## config.mk

```make
export PLATFORM = asap7
export DESIGN_NAME = pipe_hazard_ctrl
export DESIGN_NICKNAME = d
export VERILOG_FILES = /design/src/rtl/pipe_hazard_ctrl_pkg.sv /design/src/rtl/pipe_hazard_ctrl_sat_counter.sv /design/src/rtl/pipe_hazard_ctrl.sv
export SDC_FILE = /design/constraint.sdc
export NUM_CORES = 1
export LEC_CHECK = 0
export BUFFER_PORTS_ARGS = -buffer_cell BUFx2_ASAP7_75t_R
export CORE_MARGIN = 1
export CORE_UTILIZATION = 50
export CORNER = TC
export DETAILED_ROUTE_END_ITERATION = 6
export PLACE_DENSITY_LB_ADDON = 0.2
export SYNTH_ARGS = -nofsm -noshare
export SYNTH_HDL_FRONTEND = slang
export SYNTH_SLANG_ARGS = --single-unit
```

## constraint.sdc

```tcl
# times in ps, capacitances in fF
create_clock -name clk -period 360 [get_ports clk]
set_input_delay 36 -clock clk [delete_from_list [all_inputs] [get_ports clk]]
set_output_delay 36 -clock clk [all_outputs]
set_load 1 [all_outputs]
```

## src/rtl/pipe_hazard_ctrl_pkg.sv

```systemverilog
// Shared constants and types for the pipeline hazard controller.
// The stage map names the default 4-stage layout, with index 0 as the youngest stage.
package pipe_hazard_ctrl_pkg;
  localparam logic TRUE  = 1'b1;
  localparam logic FALSE = 1'b0;

  localparam int DEF_STAGES = 4;
  typedef logic [$clog2(DEF_STAGES)-1:0] stage_idx_t;

  localparam stage_idx_t STG_PC     = stage_idx_t'(0);
  localparam stage_idx_t STG_IF_ID  = stage_idx_t'(1);
  localparam stage_idx_t STG_ID_EX  = stage_idx_t'(2);
  localparam stage_idx_t STG_EX_MEM = stage_idx_t'(3);
endpackage

```

## src/rtl/pipe_hazard_ctrl_sat_counter.sv

```systemverilog
// Up-counter with synchronous clear that sticks at all-ones instead of wrapping.
// Clear takes priority over enable.
module sat_counter
  import pipe_hazard_ctrl_pkg::*;
#(
  parameter int CNT_W = 8
) (
  input  logic             clk,
  input  logic             rst_n,
  input  logic             en,
  input  logic             clr,
  output logic [CNT_W-1:0] cnt
);

  function automatic logic [CNT_W-1:0] sat_inc(input logic [CNT_W-1:0] v);
    return (&v) ? v : v + 1'b1;
  endfunction

  always_ff @(posedge clk or negedge rst_n) begin
    if (!rst_n)   cnt <= '0;
    else if (clr) cnt <= '0;
    else if (en)  cnt <= sat_inc(cnt);
  end

endmodule

```

## src/rtl/pipe_hazard_ctrl.sv

```systemverilog
// Stall, bubble and flush control for an N-stage in-order pipeline.
// Adds a pending-flush latch, a post-flush fetch hold, a stall counter and a deadlock watchdog.
module pipe_hazard_ctrl
  import pipe_hazard_ctrl_pkg::*;
#(
  parameter int NUM_STAGES = 4,
  parameter int FLUSH_HOLD = 1,
  parameter int TIMEOUT    = 1024,
  parameter int CNT_W      = 32
) (
  input  logic                  clk,
  input  logic                  rst_n,
  input  logic                  rdy,
  input  logic [NUM_STAGES-1:0] stall_req,
  input  logic [NUM_STAGES-1:0] flush_req,
  output logic [NUM_STAGES-1:0] stall_o,
  output logic [NUM_STAGES-1:0] bubble_o,
  output logic [NUM_STAGES-1:0] flush_o,
  output logic                  flush_pend_o,
  output logic [CNT_W-1:0]      stall_cnt_o,
  output logic                  deadlock_o
);

  localparam int IDX_W  = $clog2(NUM_STAGES);
  localparam int HOLD_W = (FLUSH_HOLD > 0) ? $clog2(FLUSH_HOLD + 1) : 1;
  localparam int WD_W   = $clog2(TIMEOUT + 1);

  typedef logic [IDX_W-1:0] idx_t;

  logic [NUM_STAGES-1:0] s;
  logic [NUM_STAGES-1:0] held;
  logic                  k_vld, pend_use, fl_vld, lat_vld, keep_vld;
  idx_t                  k_idx, fl_idx, lat_idx;
  logic                  pend_vld_nxt;
  idx_t                  pend_idx_nxt;

  logic                  pend_vld_p0;
  idx_t                  pend_idx_p0;
  logic [HOLD_W-1:0]     hold_cnt_p0;
  logic                  deadlock_p0;
  logic [WD_W-1:0]       wd_cnt;
  logic                  stall_adv;

  always_comb begin
    logic acc;
    acc = FALSE;
    s   = '0;
    for (int i = NUM_STAGES - 1; i >= 0; i--) begin
      acc  = acc | stall_req[i];
      s[i] = acc;
    end
  end

  // A stage is held when anything older than it stalls.
  assign held = {1'b0, s[NUM_STAGES-1:1]};

  always_comb begin
    k_vld = FALSE;
    k_idx = '0;
    for (int i = 1; i < NUM_STAGES; i++) begin
      if (flush_req[i] && !held[i]) begin
        k_vld = TRUE;
        k_idx = idx_t'(i);
      end
    end
  end

  always_comb begin
    pend_use = pend_vld_p0 && !held[pend_idx_p0];
    fl_vld   = k_vld || pend_use;
    fl_idx   = k_idx;
    if (pend_use && (!k_vld || pend_idx_p0 > k_idx)) fl_idx = pend_idx_p0;
  end

  // Held requests below an applied flush are killed with their stage, so they are not latched.
  always_comb begin
    lat_vld = FALSE;
    lat_idx = '0;
    for (int i = 1; i < NUM_STAGES; i++) begin
      if (flush_req[i] && held[i] && (!fl_vld || idx_t'(i) > fl_idx)) begin
        lat_vld = TRUE;
        lat_idx = idx_t'(i);
      end
    end
  end

  always_comb begin
    keep_vld     = pend_vld_p0 && !(fl_vld && pend_idx_p0 <= fl_idx);
    pend_vld_nxt = keep_vld || lat_vld;
    pend_idx_nxt = keep_vld ? pend_idx_p0 : '0;
    if (lat_vld && (!keep_vld || lat_idx > pend_idx_p0)) pend_idx_nxt = lat_idx;
  end

  always_comb begin
    stall_o  = '0;
    flush_o  = '0;
    bubble_o = '0;
    if (!rst_n) begin
      stall_o = '0;
    end else if (!rdy) begin
      stall_o = '1;
    end else begin
      stall_o = s;
      for (int j = 0; j < NUM_STAGES; j++) begin
        if (fl_vld && idx_t'(j) < fl_idx) begin
          flush_o[j] = TRUE;
          stall_o[j] = FALSE;
        end
      end
      if (!fl_vld && hold_cnt_p0 != '0) flush_o[STG_PC] = TRUE;
      for (int i = 1; i < NUM_STAGES; i++) begin
        bubble_o[i] = stall_o[i-1] & ~stall_o[i] & ~flush_o[i];
      end
    end
  end

  assign stall_adv = rdy && stall_o[0];

  // ---- stage p0: controller state, frozen while rdy is low ----
  always_ff @(posedge clk or negedge rst_n) begin
    if (!rst_n) begin
      pend_vld_p0 <= FALSE;
      pend_idx_p0 <= '0;
      hold_cnt_p0 <= '0;
      deadlock_p0 <= FALSE;
    end else if (rdy) begin
      pend_vld_p0 <= pend_vld_nxt;
      pend_idx_p0 <= pend_idx_nxt;
      if (fl_vld)                  hold_cnt_p0 <= HOLD_W'(FLUSH_HOLD);
      else if (hold_cnt_p0 != '0)  hold_cnt_p0 <= hold_cnt_p0 - 1'b1;
      if (stall_adv && wd_cnt >= WD_W'(TIMEOUT - 1)) deadlock_p0 <= TRUE;
    end
  end

  sat_counter #(.CNT_W(CNT_W)) u_stall_cnt (
    .clk   (clk),
    .rst_n (rst_n),
    .en    (stall_adv),
    .clr   (FALSE),
    .cnt   (stall_cnt_o)
  );

  sat_counter #(.CNT_W(WD_W)) u_wd_cnt (
    .clk   (clk),
    .rst_n (rst_n),
    .en    (stall_adv),
    .clr   (rdy && !stall_o[0]),
    .cnt   (wd_cnt)
  );

  assign flush_pend_o = pend_vld_p0;
  assign deadlock_o   = deadlock_p0;

endmodule
```

## asap7_excerpts/config.mk

```make
# Some lines of asap7/config.mk
# The design's config.mk overrides what is set with ?=.
export DONT_USE_CELLS          = *x1p*_ASAP7* *xp*_ASAP7*
export DONT_USE_CELLS          += SDF* ICG*
export MIN_ROUTING_LAYER       ?= M2
export MIN_CLK_ROUTING_LAYER   ?= M4
export MAX_ROUTING_LAYER       ?= M7
```

## asap7_excerpts/tech.lef

```lef
# Some lines of asap7/lef/asap7_tech_1x_201209.lef
LAYER M2
  TYPE ROUTING ;
  DIRECTION HORIZONTAL ;
  WIDTH 0.018 ;
  PITCH 0.045 0.036 ;
END M2
LAYER M3
  TYPE ROUTING ;
  DIRECTION VERTICAL ;
  PITCH 0.036 ;
  WIDTH 0.018 ;
END M3
LAYER M4
  TYPE ROUTING ;
  DIRECTION HORIZONTAL ;
  PITCH 0.048 ;
  WIDTH 0.024 ;
END M4
LAYER M5
  TYPE ROUTING ;
  DIRECTION VERTICAL ;
  PITCH 0.048 ;
  WIDTH 0.024 ;
END M5
LAYER M6
  TYPE ROUTING ;
  DIRECTION HORIZONTAL ;
  PITCH 0.064 ;
  WIDTH 0.032 ;
END M6
LAYER M7
  TYPE ROUTING ;
  DIRECTION VERTICAL ;
  PITCH 0.064 ;
  WIDTH 0.032 ;
  TYPE ROUTING ;
  DIRECTION VERTICAL ;
END M7
# Some lines of asap7/lef/asap7sc7p5t_28_R_1x_220121a.lef
SITE asap7sc7p5t
  CLASS CORE ;
  SIZE 0.054 BY 0.270 ;
END asap7sc7p5t
```

## asap7_excerpts/setRC.tcl

```tcl
# Some lines of asap7/setRC.tcl
# kohm/um and fF/um, for estimates until the routed wires are extracted.
set_layer_rc -layer M2 -resistance 4.62311E-02 -capacitance 1.84542E-01
set_layer_rc -layer M3 -resistance 3.63251E-02 -capacitance 1.53955E-01
set_layer_rc -layer M4 -resistance 2.03083E-02 -capacitance 1.89434E-01
set_layer_rc -layer M5 -resistance 1.93005E-02 -capacitance 1.71593E-01
set_layer_rc -layer M6 -resistance 1.18619E-02 -capacitance 1.76146E-01
set_layer_rc -layer M7 -resistance 1.25311E-02 -capacitance 1.47030E-01
set_wire_rc -signal -resistance 3.23151E-02 -capacitance 1.73323E-01
set_wire_rc -clock -resistance 5.13971E-02 -capacitance 1.44549E-01
```

## asap7_excerpts/cells.lib

```liberty
/* An excerpt, not the whole library; the values are those that the flow read. It holds, for a
   selection of cell families, the type with the most instances after synthesis of run 1. It also
   covers part of the worst setup path after synthesis of run 1. Delay tables are given for some
   arcs of that path, cut to the rows and columns near its slews and loads. Of an arc's conditions,
   only those that set its delay on the path are kept. Units and nominal conditions, the same in
   each file, are given once. Everything else is left out. */
/* asap7/lib/NLDM/asap7sc7p5t_INVBUF_RVT_TT_nldm_220122.lib.gz */
library (asap7sc7p5t_INVBUF_RVT_TT_nldm_211120) {
  delay_model : table_lookup;
  capacitive_load_unit (1,ff);
  leakage_power_unit : "1pW";
  time_unit : "1ps";
  voltage_unit : "1V";
  nom_temperature : 25;
  nom_voltage : 0.7;
  operating_conditions (PVT_0P7V_25C) {
    process : 1;
    temperature : 25;
    voltage : 0.7;
  }
  lu_table_template (delay_template_7x7_x1) {
    variable_1 : input_net_transition;
    variable_2 : total_output_net_capacitance;
  }
  cell (BUFx3_ASAP7_75t_R) {
    area : 0.08748;
    pin (Y) {
      direction : output;
      function : "A";
      max_capacitance : 92.16;
      timing () {
        related_pin : "A";
        timing_sense : positive_unate;
        timing_type : combinational;
        cell_fall (delay_template_7x7_x1) {
          index_1 ("10, 20");
          index_2 ("1.44, 2.88, 5.76");
          values ( \
            "18.3329, 20.5664, 24.3236", \
            "22.0225, 24.2364, 27.9728" \
          );
        }
      }
    }
    pin (A) {
      direction : input;
      capacitance : 0.62959;
    }
  }
  cell (INVx1_ASAP7_75t_R) {
    area : 0.04374;
    leakage_power () {
      value : 51.1588;
    }
    pin (Y) {
      direction : output;
      function : "!A";
      max_capacitance : 46.08;
    }
    pin (A) {
      direction : input;
      capacitance : 0.619928;
    }
  }
}
/* asap7/lib/NLDM/asap7sc7p5t_SEQ_RVT_TT_nldm_220123.lib */
library (asap7sc7p5t_SEQ_RVT_TT_nldm_220123) {
  lu_table_template (delay_template_7x7) {
    variable_1 : input_net_transition;
    variable_2 : total_output_net_capacitance;
  }
  cell (DFFASRHQNx1_ASAP7_75t_R) {
    area : 0.37908;
    leakage_power () {
      value : 288.555;
    }
    pin (QN) {
      direction : output;
      function : "IQN";
      max_capacitance : 46.08;
      timing () {
        related_pin : "CLK";
        timing_sense : non_unate;
        timing_type : rising_edge;
        cell_fall (delay_template_7x7) {
          index_1 ("5, 10");
          index_2 ("1.44, 2.88, 5.76");
          values ( \
            "58.133, 67.2161, 80.6453", \
            "59.8579, 68.9454, 82.3745" \
          );
        }
      }
    }
    pin (CLK) {
      direction : input;
      capacitance : 0.462899;
    }
    pin (D) {
      direction : input;
      capacitance : 0.561679;
    }
    pin (RESETN) {
      direction : input;
      capacitance : 0.73979;
    }
    pin (SETN) {
      direction : input;
      capacitance : 1.07945;
    }
    ff (IQN,IQNN) {
      clear : "!SETN";
      clocked_on : "CLK";
      next_state : "!D";
      preset : "!RESETN";
    }
  }
}
/* asap7/lib/NLDM/asap7sc7p5t_SIMPLE_RVT_TT_nldm_211120.lib.gz */
library (asap7sc7p5t_SIMPLE_RVT_TT_nldm_211120) {
  lu_table_template (delay_template_7x7_x1) {
    variable_1 : input_net_transition;
    variable_2 : total_output_net_capacitance;
  }
  cell (AND2x2_ASAP7_75t_R) {
    area : 0.08748;
    leakage_power () {
      value : 149.786;
    }
    pin (Y) {
      direction : output;
      function : "(A * B)";
      max_capacitance : 92.16;
    }
    pin (A) {
      direction : input;
      capacitance : 0.483326;
    }
    pin (B) {
      direction : input;
      capacitance : 0.526322;
    }
  }
  cell (OR3x1_ASAP7_75t_R) {
    area : 0.08748;
    leakage_power () {
      value : 98.7865;
    }
    pin (Y) {
      direction : output;
      function : "(A) + (B) + (C)";
      max_capacitance : 46.08;
    }
    pin (A) {
      direction : input;
      capacitance : 0.591509;
    }
    pin (B) {
      direction : input;
      capacitance : 0.553062;
    }
    pin (C) {
      direction : input;
      capacitance : 0.553348;
    }
  }
  cell (OR4x1_ASAP7_75t_R) {
    area : 0.10206;
    pin (Y) {
      direction : output;
      function : "(A) + (B) + (C) + (D)";
      max_capacitance : 46.08;
      timing () {
        related_pin : "B";
        timing_sense : positive_unate;
        timing_type : combinational;
        cell_fall (delay_template_7x7_x1) {
          index_1 ("10, 20, 40, 80, 160");
          index_2 ("2.88, 5.76");
          values ( \
            "46.0291, 57.0658", \
            "48.1986, 59.2439", \
            "52.866, 63.899", \
            "60.4896, 71.8317", \
            "72.185, 83.6649" \
          );
        }
      }
    }
    pin (A) {
      direction : input;
      capacitance : 0.596175;
    }
    pin (B) {
      direction : input;
      capacitance : 0.551855;
    }
    pin (C) {
      direction : input;
      capacitance : 0.547777;
    }
    pin (D) {
      direction : input;
      capacitance : 0.567232;
    }
  }
  cell (XNOR2x1_ASAP7_75t_R) {
    area : 0.17496;
    pin (Y) {
      direction : output;
      function : "(A * B) + (!A * !B)";
      max_capacitance : 46.08;
      timing () {
        related_pin : "B";
        timing_sense : negative_unate;
        timing_type : combinational;
        when : "!A";
        cell_rise (delay_template_7x7_x1) {
          index_1 ("20, 40");
          index_2 ("0.72, 1.44");
          values ( \
            "13.9732, 17.0987", \
            "17.5456, 21.2578" \
          );
        }
      }
    }
    pin (A) {
      direction : input;
      capacitance : 1.51956;
    }
    pin (B) {
      direction : input;
      capacitance : 1.51635;
    }
  }
  cell (XNOR2x2_ASAP7_75t_R) {
    area : 0.16038;
    leakage_power () {
      value : 236.537;
    }
    pin (Y) {
      direction : output;
      function : "(A * B) + (!A * !B)";
      max_capacitance : 92.16;
    }
    pin (A) {
      direction : input;
      capacitance : 0.972655;
    }
    pin (B) {
      direction : input;
      capacitance : 0.940348;
    }
  }
}
```

Use of the excerpt's cells after synthesis of run 1.
Instances and area: DFFASRHQNx1 (number 48, total area 18.196 sq um); INVx1 (number 47, total area 2.056 sq um); OR3x1 (number 25, total area 2.187 sq um); XNOR2x2 (number 22, total area 3.528 sq um); OR4x1 (number 22, total area 2.245 sq um); AND2x2 (number 13, total area 1.137 sq um); BUFx3 (number 3, total area 0.262 sq um); XNOR2x1 (number 1, total area 0.175 sq um); types not in the excerpt (26) (number 106, total area 11.270 sq um); all cells (number 287, total area 41.057 sq um).

Slew, load and delay along the worst setup path after synthesis of run 1. No wires, ideal clock.

Path type: register to register. Launch clock arrival: 0.0 ps.

Arc by arc: DFFASRHQNx1 (arc CLK -> QN, edge in and out rise -> fall, input slew 0.0 ps, fanout 5, load capacitance 3.53 fF, arc delay 68.5 ps); OR4x1 (arc B -> Y, edge in and out fall -> fall, input slew 42.3 ps, fanout 5, load capacitance 3.17 fF, arc delay 54.4 ps); OR5x1 (arc E -> Y, edge in and out fall -> fall, input slew 30.9 ps, fanout 1, load capacitance 0.63 fF, arc delay 49.6 ps); BUFx3 (arc A -> Y, edge in and out fall -> fall, input slew 15.7 ps, fanout 8, load capacitance 4.94 fF, arc delay 25.3 ps); OR5x1 (arc D -> Y, edge in and out fall -> fall, input slew 15.8 ps, fanout 1, load capacitance 0.63 fF, arc delay 46.4 ps); BUFx3 (arc A -> Y, edge in and out fall -> fall, input slew 15.5 ps, fanout 8, load capacitance 5.48 fF, arc delay 26.0 ps); OR4x1 (arc B -> Y, edge in and out fall -> fall, input slew 16.9 ps, fanout 5, load capacitance 3.40 fF, arc delay 49.5 ps); OR5x1 (arc E -> Y, edge in and out fall -> fall, input slew 32.0 ps, fanout 1, load capacitance 1.52 fF, arc delay 55.3 ps); XNOR2x1 (arc B -> Y, edge in and out fall -> rise, input slew 22.5 ps, fanout 1, load capacitance 0.56 fF, arc delay 13.7 ps).

Arrival time: 388.8 ps. Data required time: 334.5 ps. Slack: -54.3 ps.

==> run_results.csv, run 1 <==
group,metric,value,unit
outcome,status,"finished with violations",
outcome,violations,"setup timing",
drt,drtPass1Iterations,3,
worst_setup_path,cp_data_arrival_time,409,ps
worst_setup_path,required,404,ps
cts,numCtsBuffers,5,
flow_run,drv_cap,0,
timing,slew_headroom,0.620,
placement,placed_area,49.8,um2
cts,clockBufferDepth,2,
timing,setup_viol_count_final,20,
synth,synth_top_area_frac,0.443,
cts,cts.sink_count,48,
synth,synth_warnings,1,
final_layout,fin_area,52.3,um2
timing,finalHoldViolations,0,
grt,grt_usage,0.0811,
drt,drc,0,
cts,clkLatencyLatePin,60,ps
worst_setup_path,critPathSlowestCell,"DFFASRHQNx1",
timing,slew_violations,0,
floorplanning,initial_core_util,0.511,
grt,grt_pass1_wl,1.32,mm
power,powerDensity,5520,nW/um2
synth,synthDistinctLibCells,34,
worst_setup_path,start_kind,"flop",
final_layout,antennaDiodeCount,0,
worst_setup_path,endpoint_kind,"flop",
worst_setup_path,crit_path_frequent_cell,"OR5x1",
timing,fin_tns_setup,-48.4,ps
worst_setup_path,cp_max_fo,7,
drt,avgViaCountPerCell,6.46,
worst_setup_path,crit_type,"reg -> reg",
placement,dp_hpwl,581,um
worst_setup_path,path_delay_family,"simple AND/OR/NAND/NOR gates",
cts,cts_tree,"done",
cts,clockRootBuffer,"BUFx2",
synth,synth_top_cell_by_area,"DFFASRHQNx1",
synth,netlist_area,41.1,um2
final_layout,area_growth,27.5,%
placement,place_congestion,0.533,
synth,async_flop_share,1.00,
power,ir_worst_vdd,1.97,mV
grt,grt_overflow,0,
floorplanning,io_pins,57,
drt,antenna_left,0,
power,clockPowerShare,0.258,
placement,io_buffers,53,
synth,synth-main-ff-cell,"DFFASRHQNx1",
drt,drtIter0Drc,108,
power,p_int,181,uW
floorplanning,row_count,33,
power,switching_share,0.372,
power,p_seq_frac,0.422,
drt,wl_per_cell,1.62,um
timing,clock.fmax,2740,MHz
grt,grt_pass1_vias,2950,
worst_setup_path,crit_chain,"OR4x1 > OR5x1 > OR5x1 > BUFx3 > OAI21x1 > BUFx6f > OR3x1 > XNOR2x2",
synth,yosys-top-cells-area,"DFFASRHQNx1 44%, XNOR2x2 8.6%, OR4x1 5.5%",
synth,ys_ff_latch,48,
min_path,holdCritPathClass,"in -> async",
timing,final_min_period_over_clock_period,1.01,
floorplanning,die_h,11.1,um
worst_setup_path,r2r-start,"u_stall_cnt.cnt[1]",
power,power,289,uW
synth,ys_seq_area_frac,0.443,
timing,fin_skew,8.21,ps
final_layout,drive_above_1_share,0.377,
cts,h-tree-depth,2,
floorplanning,dieArea,122,um2
worst_setup_path,slowest_delay,71,ps
worst_setup_path,critPathBufInv,2,
timing,min_period,365,ps
floorplanning,die_w,11.1,um
cts,cts.reportedPaths.clkPinSlew,50,ps
synth,syn_area_per_cell,0.143,um2
timing,worst-slew-pin-transition,121,ps
timing,rsz0062_at_grt,"true",
synth,synth_cells,287,
floorplanning,core,80.4,um2
drt,vias,3152,
power,leakagePower,42.0,nW
grt,grt_max_degree,42,
drt,drt-total-wl,790,um
final_layout,nets,432,
power,p_comb_frac,0.321,
timing,setup_ws,-4.70,ps
power,p_switching,107,uW
worst_setup_path,critical_path.startpoint,"u_stall_cnt.cnt[1]",
-- final cells by class --
cell class	count	area (um2)
clock buffer	5	0.365
sequential	48	18.2
tap	66	1.92
timing repair buffer	92	7.54
tie	50	2.19
inverter	47	2.06
fill	470	28.0
clock inverter	3	0.277
multi-input combinational	177	19.8
-- cell usage in the layout, fill, tap and decap left out, types with 3 or more instances in the layout --
master,count
BUFx2,56
DFFASRHQNx1,48
TIEHIx1,48
INVx1,47
BUFx3,37
OR3x1,25
OR4x1,22
XNOR2x2,22
AND2x2,13
NAND2x1,11
OAI21x1,10
AO21x1,8
AND3x1,8
OR5x1,8
NOR2x1,7
OR2x2,6
OA21x2,6
XOR2x2,5
AOI21x1,4
BUFx6f,4
OA211x2,3
-- path summary, 6_finish.rpt --
| check | slack, ps | to | depth (start not counted) |
|---|---|---|---|
| setup / recovery | -5 | u_stall_cnt.cnt[9] | 8 |
| hold / removal | 3 | deadlock_o | 3 |
| setup reg to reg | -5 | u_stall_cnt.cnt[9] | 8 |
| hold reg to reg | 55 | hold_cnt_p0 | 1 |
| max in group asynchronous | 297 | u_stall_cnt.cnt[6] | 3 |
| min in group clk | 12 | pend_idx_p0[1] | 3 |
-- registers in the layout (all words and copies together), names as in the netlist --
name,count
deadlock_o,1
flush_pend_o,1
hold_cnt_p0,1
pend_idx_p0,2
u_stall_cnt.cnt,32
u_wd_cnt.cnt,11
-- timing repair --
action | 4_1_cts | 5_1_grt
gates cloned | 1 | 1
pin swaps | 10 | 4
hold endpoints to repair | 7 | 0
hold buffers | 1 | 0
setup buffers | 9 | 7
resized for setup | 6 | 3
setup endpoints to repair | 13 | 29
-- power groups by stage --
| stage | sequential [mW] | clock [mW] | combinational (mW) |
|---|---|---|---|
| after detailed placement | 0.126 | 0 | 0.0826 |
| after global routing | 0.122 | 0.0798 | 0.0979 |
| final | 0.122 | 0.0744 | 0.0926 |
| after floorplan | 0.130 | 0 | 0.0471 |
| after CTS | 0.122 | 0.0747 | 0.0862 |
| after global placement | 0.125 | 0 | 0.0817 |
-- routing by layer --
layer / track usage / wire length (um) / vias to the layer above
M1: - / - / 1192
M2: 0.180 / 282 / 1734
M3: 0.165 / 399 / 194
M4: 0.0306 / 81 / 32
M5: 0.0225 / 27 / 0
M6: 0 / 0 / 0
M7: 0 / 0 / -
-- Yosys cell counts (2+ instances only) --
cell	number
DFFASRHQNx1	48
INVx1	47
OR3x1	25
OR4x1	22
XNOR2x2	22
AND2x2	13
NAND2x1	11
BUFx2	10
OAI21x1	10
AND3x1	8
AO21x1	8
NOR2x1	8
OR5x1	8
OA21x2	6
OR2x2	6
XOR2x2	5
AOI21x1	4
BUFx3	3
OA211x2	3
AND5x1	2
AO221x1	2
AO32x1	2
AOI211x1	2
OAI22x1	2
-- kinds of logic after synthesis --
logic type	count (synthesis)	synth area share
AND/OR/NAND/NOR	105	0.241
AO/OA/AOI/OAI	44	0.130
buffers and inverters	60	0.0742
other	2	0.00213
flip-flops	48	0.443
XOR/XNOR	28	0.110
-- through the flow --
| stage | setup WS [ps] | cells | hold WS, ps | utilization |
|---|---|---|---|---|
| final | -4.70 | 488 | 3.39 | 0.651 |
| after global routing | -14.0 | 488 | 1.44 | 0.651 |
| after CTS | -4.28 | 480 | 4.95 | 0.642 |
| after detailed placement | -15.8 | 461 | 58.2 | 0.620 |
| after global placement | -7.36 | 461 | 57.5 | 0.620 |
| after floorplan | -54.1 | 335 | 14.8 | - |
-- worst reg2reg max path, stage by stage (launching register included) --
cell         delay [ps]
DFFASRHQNx1          71
OR4x1                46
OR5x1                49
OR5x1                55
BUFx3                25
OAI21x1              27
BUFx6f               28
OR3x1                24
XNOR2x2              25
Note: power is estimated with default switching activity, not from simulation.
==> run 2: changes to the inputs <==
--- a/config.mk
+++ b/config.mk
@@ -5,6 +5,7 @@
 export SDC_FILE = /design/constraint.sdc
 export NUM_CORES = 1
 export LEC_CHECK = 0
+export ABC_AREA = 1
 export BUFFER_PORTS_ARGS = -buffer_cell BUFx2_ASAP7_75t_R
 export CORE_MARGIN = 1
 export CORE_UTILIZATION = 50
==> run 2 against run 1 <==
Against the previous run:
- the run still ends with setup timing unresolved
- clock skew down 1.0 ps
- hold slack better by 8.0 ps
- critical path type is now reg -> out
- area after synthesis up 31%
- setup slack worse by 39 ps
- via count up 18%
- power up 4.7%
- largest power group is now combinational cells
- cell area up 29%
- clock power up 7.5%
==> run_results.csv, run 2 <==
group,metric,value,unit
floorplanning,io_pins,57,
synth,synth-xor-area-share,0.116,
power,p_comb_frac,0.372,
timing,clock.fmax,2480,MHz
final_layout,largest_registers,"u_stall_cnt.cnt x32, u_wd_cnt.cnt x11, pend_idx_p0 x2",
power,p_switching,120,uW
worst_setup_path,r2r-start,"pend_idx_p0[0]",
timing,rsz0062_at_grt,"true",
placement,io_buffers,53,
timing,slew_violations,0,
flow_run,drv_cap,0,
drt,drtPass1Iterations,3,
placement,dp_hpwl,730,um
power,switching_share,0.398,
worst_setup_path,crit_chain,"INVx3 > OA21x2 > INVx2 > AOI21x1 > INVx3 > OAI21x1 > NAND2x2 > BUFx6f > NOR2x2 > NOR2x1 > OA21x2 > BUFx3",
drt,avgViaCountPerCell,6.14,
cts,cts.reportedPaths.clkPinSlew,43,ps
synth,netlist_area,53.7,um2
floorplanning,die_h,12.4,um
drt,antenna_left,0,
synth,ys_seq_area_frac,0.339,
cts,cts_tree,"done",
synth,yosys-top-cells-count,"83 x OAI21x1, 63 x INVx1, 48 x DFFASRHQNx1",
cts,cts.sink_count,48,
timing,setup_viol_count_final,39,
synth,yosys-top-cells-area,"DFFASRHQNx1 34%, OAI21x1 18%, XOR2x2 11%",
synth,synth_comb_area_leader,"simple AND/OR/NAND/NOR gates",
timing,final_min_period_over_clock_period,1.12,
timing,setup_ws,-43.4,ps
power,leakagePower,59.8,nW
drt,drtIter0Drc,57,
synth,synth_top_cell_by_area,"DFFASRHQNx1",
cts,numCtsBuffers,5,
grt,grt_max_degree,31,
cts,clockRootBuffer,"BUFx2",
grt,grt_pass1_vias,3637,
synth,synth_warnings,1,
final_layout,area_growth,25.8,%
outcome,status,"finished with violations",
synth,synth_adder_area_share,0,
final_layout,antennaDiodeCount,0,
synth,synth-main-ff-cell,"DFFASRHQNx1",
final_layout,nets,542,
cts,clockBufferDepth,2,
power,p_int,182,uW
grt,grt_usage,0.0818,
timing,finalHoldViolations,0,
floorplanning,row_count,38,
synth,synth_cells,393,
synth,synth-simple-area-share,0.232,
drt,drc,0,
outcome,violations,"setup timing",
worst_setup_path,start_kind,"flop",
min_path,holdCritPathClass,"in -> reg",
synth,synth_top_area_frac,0.339,
cts,h-tree-depth,2,
power,p_seq_frac,0.363,
timing,min_period,403,ps
final_layout,regMostFlops,"u_stall_cnt.cnt",
synth,synthDistinctLibCells,30,
grt,grt_pass1_wl,1.63,mm
drt,wl_per_cell,1.62,um
final_layout,drive_above_1_share,0.340,
final_layout,fillers,580,
timing,fin_tns_setup,-663,ps
synth,synth-compound-area-share,0.224,
placement,place_congestion,0.515,
worst_setup_path,critical_path.startpoint,"pend_idx_p0[0]",
grt,grt_overflow,0,
synth,syn_area_per_cell,0.137,um2
cts,clkLatencyLatePin,59,ps
power,powerDensity,4470,nW/um2
timing,slew_headroom,0.706,
timing,worst-slew-pin-transition,94.1,ps
worst_setup_path,critPathBufInv,5,
synth,async_flop_share,1.00,
worst_setup_path,endpoint_kind,"primary output",
floorplanning,die_w,12.4,um
floorplanning,dieArea,153,um2
final_layout,largest_register_ffs,32,
worst_setup_path,slowest_delay,85,ps
min_path,hold_start,"rdy",
drt,drt-total-wl,984,um
worst_setup_path,critPathSlowestCell,"DFFASRHQNx1",
worst_setup_path,cp_data_arrival_time,367,ps
power,clockPowerShare,0.265,
timing,hold_slack,11.4,ps
worst_setup_path,path_delay_family,"compound AO/OA/AOI/OAI gates",
worst_setup_path,cp_max_fo,5,
worst_setup_path,crit_type,"reg -> out",
final_layout,mostFrequentLayoutCell,"OAI21x1",
synth,yosysMostFrequentCell,"OAI21x1",
drt,vias,3732,
timing,fin_skew,7.16,ps
floorplanning,core,106,um2
power,ir_worst_vdd,1.79,mV
final_layout,final_cell_mix,"83 x OAI21x1, 63 x INVx1, 50 x BUFx2, 48 x DFFASRHQNx1, 48 x TIEHIx1",
worst_setup_path,required,324,ps
floorplanning,initial_core_util,0.507,
synth,ys_ff_latch,48,
[run 2: repair_timing]
action                     CTS  global route
cloned                       3             0
setup buffers               14             7
setup endpoints to repair   47            52
gates resized for setup     25            13
hold buffers                 1             0
pin swaps                   17            11
hold endpoints to repair     3             0
[run 2: metrics by stage]
stage	cells	util	total power, mW	area [um2]	setup slack, ps
floorplan	441	-	0.184	55.8	1.98
global placement	575	0.592	0.209	62.7	-0.580
detailed placement	575	0.592	0.210	62.7	-3.81
CTS	601	0.627	0.302	66.4	-45.0
global route	608	0.639	0.315	67.6	-61.1
finish	608	0.639	0.302	67.6	-43.4
[run 2: worst reg2reg max path, stage delays in order, from the launching register on]
cell         delay (ps)
DFFASRHQNx1          85
INVx3                14
OA21x2               24
INVx2                 7
AOI21x1              27
INVx3                17
OAI21x1              23
NAND2x2              17
NAND3x2              24
INVx2                11
BUFx3                20
NAND2x2              28
BUFx24               38
OAI21x1              14
OAI21x1              10
[run 2: layout make-up]
type                            count  area (um2)  area share
Clock inverter                      2       0.175     0.00259
Tie cell                           50        2.19      0.0324
Multi-Input combinational cell    258        31.2       0.461
Timing Repair Buffer               99        9.90       0.146
Tap cell                           76        2.22      0.0328
Inverter                           69        3.18      0.0470
Sequential cell                    48        18.2       0.269
Clock buffer                        6       0.539     0.00798
[run 2: kinds of logic after synthesis]
| kind of cell | Yosys count |
|---|---|
| simple gates | 115 |
| compound gates | 104 |
| buf+inv | 85 |
| flops | 48 |
| xor+xnor | 39 |
| other cells | 2 |
[run 2: path summary, 6_finish.rpt]
path                       slack, ps  cells past startpoint            endpoint
setup / recovery                 -43                     12          stall_o[2]
hold / removal                    11                      3      pend_idx_p0[1]
setup reg to reg                 -18                     14  u_stall_cnt.cnt[5]
hold reg to reg                   54                      1     u_wd_cnt.cnt[4]
max in group asynchronous        306                      3      pend_idx_p0[1]
min in group asynchronous         16                      3     u_wd_cnt.cnt[0]
[run 2: power by group through the flow]
| stage | combinational [mW] | clock, mW | sequential, mW |
|---|---|---|---|
| after floorplan | 0.0696 | 0 | 0.115 |
| after global placement | 0.0943 | 0 | 0.115 |
| after detailed placement | 0.0953 | 0 | 0.115 |
| after CTS | 0.110 | 0.0812 | 0.110 |
| after global routing | 0.118 | 0.0862 | 0.110 |
| final | 0.112 | 0.0800 | 0.110 |
[run 2: per-layer routing]
| layer | GRT usage | vias to the layer above | routed length (um) |
|---|---|---|---|
| M3 | 0.177 | 159 | 520 |
| M6 | 0 | 0 | 0 |
| M1 | - | 1473 | - |
| M4 | 0.0255 | 32 | 77 |
| M5 | 0.0188 | 0 | 24 |
| M7 | 0 | - | 0 |
| M2 | 0.177 | 2068 | 362 |
==> run 3: changes to the inputs <==
--- a/config.mk
+++ b/config.mk
@@ -11,7 +11,8 @@
 export CORE_UTILIZATION = 50
 export CORNER = TC
 export DETAILED_ROUTE_END_ITERATION = 6
-export PLACE_DENSITY_LB_ADDON = 0.2
+export PLACE_DENSITY = 0.75
+export SETUP_SLACK_MARGIN = 50.0
 export SYNTH_ARGS = -nofsm -noshare
 export SYNTH_HDL_FRONTEND = slang
 export SYNTH_SLANG_ARGS = --single-unit
==> run 3 against run 2 <==
Against the previous run:
- critical path type unchanged
- count of clock-buffer cells in the layout unchanged
- register-to-register slack worse by 4 ps
- critical path depth down 1
- largest cell class unchanged
- global-route usage up 0.18 points
- the flow still finishes with violations (setup timing)
- largest power group unchanged
- combinational power about the same
- maximum frequency up 1.9%
==> run_results.csv, run 3 (synthesis results as in run 2) <==
group,metric,value,unit
min_path,holdCritPathClass,"in -> async",
final_layout,fin_area,69.3,um2
final_layout,drive_above_1_share,0.371,
floorplanning,die_h,12.4,um
timing,min_period,396,ps
final_layout,mostFrequentLayoutCell,"OAI21x1",
worst_setup_path,cp_max_fo,5,
placement,dp_hpwl,745,um
power,p_seq_frac,0.361,
power,ir_worst_vdd,1.76,mV
placement,io_buffers,53,
final_layout,largest_registers,"u_stall_cnt.cnt x32, u_wd_cnt.cnt x11, pend_idx_p0 x2",
drt,drtPass1Iterations,3,
floorplanning,die_w,12.4,um
timing,hold_slack,6.96,ps
power,leakagePower,61.3,nW
drt,drc,0,
power,p_int,183,uW
cts,cts_tree,"done",
flow_run,drv_cap,0,
timing,slew_violations,0,
cts,clockBufferDepth,2,
outcome,violations,"setup timing",
power,powerDensity,4420,nW/um2
timing,finalHoldViolations,0,
worst_setup_path,endpoint_kind,"primary output",
placement,place_congestion,0.545,
worst_setup_path,critPathSlowestCell,"DFFASRHQNx1",
drt,antenna_left,0,
cts,numCtsBuffers,5,
power,clockPowerShare,0.266,
floorplanning,io_pins,57,
worst_setup_path,critPathBufInv,3,
final_layout,fillers,561,
power,switching_share,0.403,
final_layout,area_growth,29.1,%
worst_setup_path,required,324,ps
worst_setup_path,slowest_delay,85,ps
drt,avgViaCountPerCell,6.24,
drt,drt-total-wl,1.06,mm
final_layout,multi_input_area,32.6,um2
final_layout,regMostFlops,"u_stall_cnt.cnt",
timing,clock.fmax,2530,MHz
floorplanning,dieArea,153,um2
drt,wl_per_cell,1.72,um
power,p_comb_frac,0.374,
floorplanning,core,106,um2
grt,grt_usage,0.0836,
final_layout,nets,549,
grt,grt_pass1_vias,3755,
final_layout,seq_area,18.2,um2
grt,grt_overflow,0,
worst_setup_path,crit_type,"reg -> out",
cts,cts.reportedPaths.clkPinSlew,44,ps
power,p_switching,123,uW
timing,slew_headroom,0.662,
timing,setup_viol_count_final,50,
timing,setup_ws,-36.0,ps
placement,placed_area,62.6,um2
cts,clkLatencyLatePin,60,ps
outcome,status,"finished with violations",
floorplanning,row_count,38,
drt,vias,3835,
floorplanning,initial_core_util,0.507,
final_layout,final_cell_mix,"83 x OAI21x1, 62 x INVx1, 50 x BUFx2, 48 x DFFASRHQNx1, 48 x TIEHIx1",
cts,cts.sink_count,48,
final_layout,largest_register_ffs,32,
timing,fin_skew,7.66,ps
cts,clockRootBuffer,"BUFx2",
final_layout,antennaDiodeCount,0,
worst_setup_path,path_delay_family,"flip-flops",
worst_setup_path,start_kind,"flop",
worst_setup_path,crit_chain,"NAND2x1 > NAND3x2 > AOI21x1 > INVx3 > OAI21x1 > NAND2x2 > BUFx6f > NOR2x2 > NOR2x1 > OA21x2 > BUFx3",
drt,drtIter0Drc,75,
timing,worst-slew-pin-transition,108,ps
timing,rsz0062_at_grt,"true",
cts,h-tree-depth,2,
grt,grt_max_degree,54,
worst_setup_path,cp_data_arrival_time,360,ps
placement,pre_cts_ws,-2.27,ps
grt,grt_pass1_wl,1.70,mm
timing,final_min_period_over_clock_period,1.10,
==> run 3: layout make-up <==
class	count	share of cell area
multi-input cells	258	0.470
flip-flops and latches	48	0.262
clock buffers	6	0.00778
clock inverters	2	0.00252
well taps	76	0.0320
inverters	69	0.0458
tie cells	50	0.0315
repair buffers	106	0.147
==> run 3: worst paths after layout <==
path                       depth (start not counted)  slack [ps]             from                   to
setup reg to reg                                  15         -22   pend_idx_p0[0]  u_stall_cnt.cnt[27]
min in group clk                                   3           9              rdy       pend_idx_p0[1]
setup / recovery                                  11         -36   pend_idx_p0[0]           stall_o[2]
max in group asynchronous                          3         311            rst_n     u_wd_cnt.cnt[10]
hold / removal                                     3           7            rst_n         flush_pend_o
hold reg to reg                                    1          54  u_wd_cnt.cnt[3]      u_wd_cnt.cnt[3]
==> run 3: routing by layer <==
metal | vias up | global-route usage | wire, um
M7 | - | 0 | 0
M6 | 0 | 0 | 0
M5 | 0 | 0.0210 | 39
M4 | 42 | 0.0195 | 83
M3 | 198 | 0.180 | 559
M2 | 2118 | 0.186 | 373
M1 | 1477 | - | -
==> run 3: worst min-delay path, delay by kind of cell <==
family   cells  cell delay (ps)
buf+inv      3               69
==> run 3: what timing repair did <==
item,4_1_cts,5_1_grt
hold buffers,1,0
hold endpoints to repair,48,0
setup buffers,18,10
gates cloned,3,2
pin swaps,27,25
endpoints found under the setup margin,56,56
gates resized for setup,39,23
==> run 3: through the flow <==
step                 util  cells  setup TNS, ps  total power [mW]
finish              0.655    615           -799             0.306
floorplan               -    441              0             0.185
CTS                 0.630    603           -533             0.302
global placement    0.591    573              0             0.210
global route        0.655    615          -1592             0.317
detailed placement  0.591    573          -18.0             0.211
==> run 3: power by group through the flow <==
stage          clock (mW)  combinational, mW  sequential [mW]
2_1_floorplan           0             0.0708            0.115
3_3_place_gp            0             0.0956            0.114
3_5_place_dp            0             0.0971            0.114
4_1_cts            0.0821              0.110            0.110
5_1_grt            0.0864              0.120            0.111
6_report           0.0813              0.114            0.110
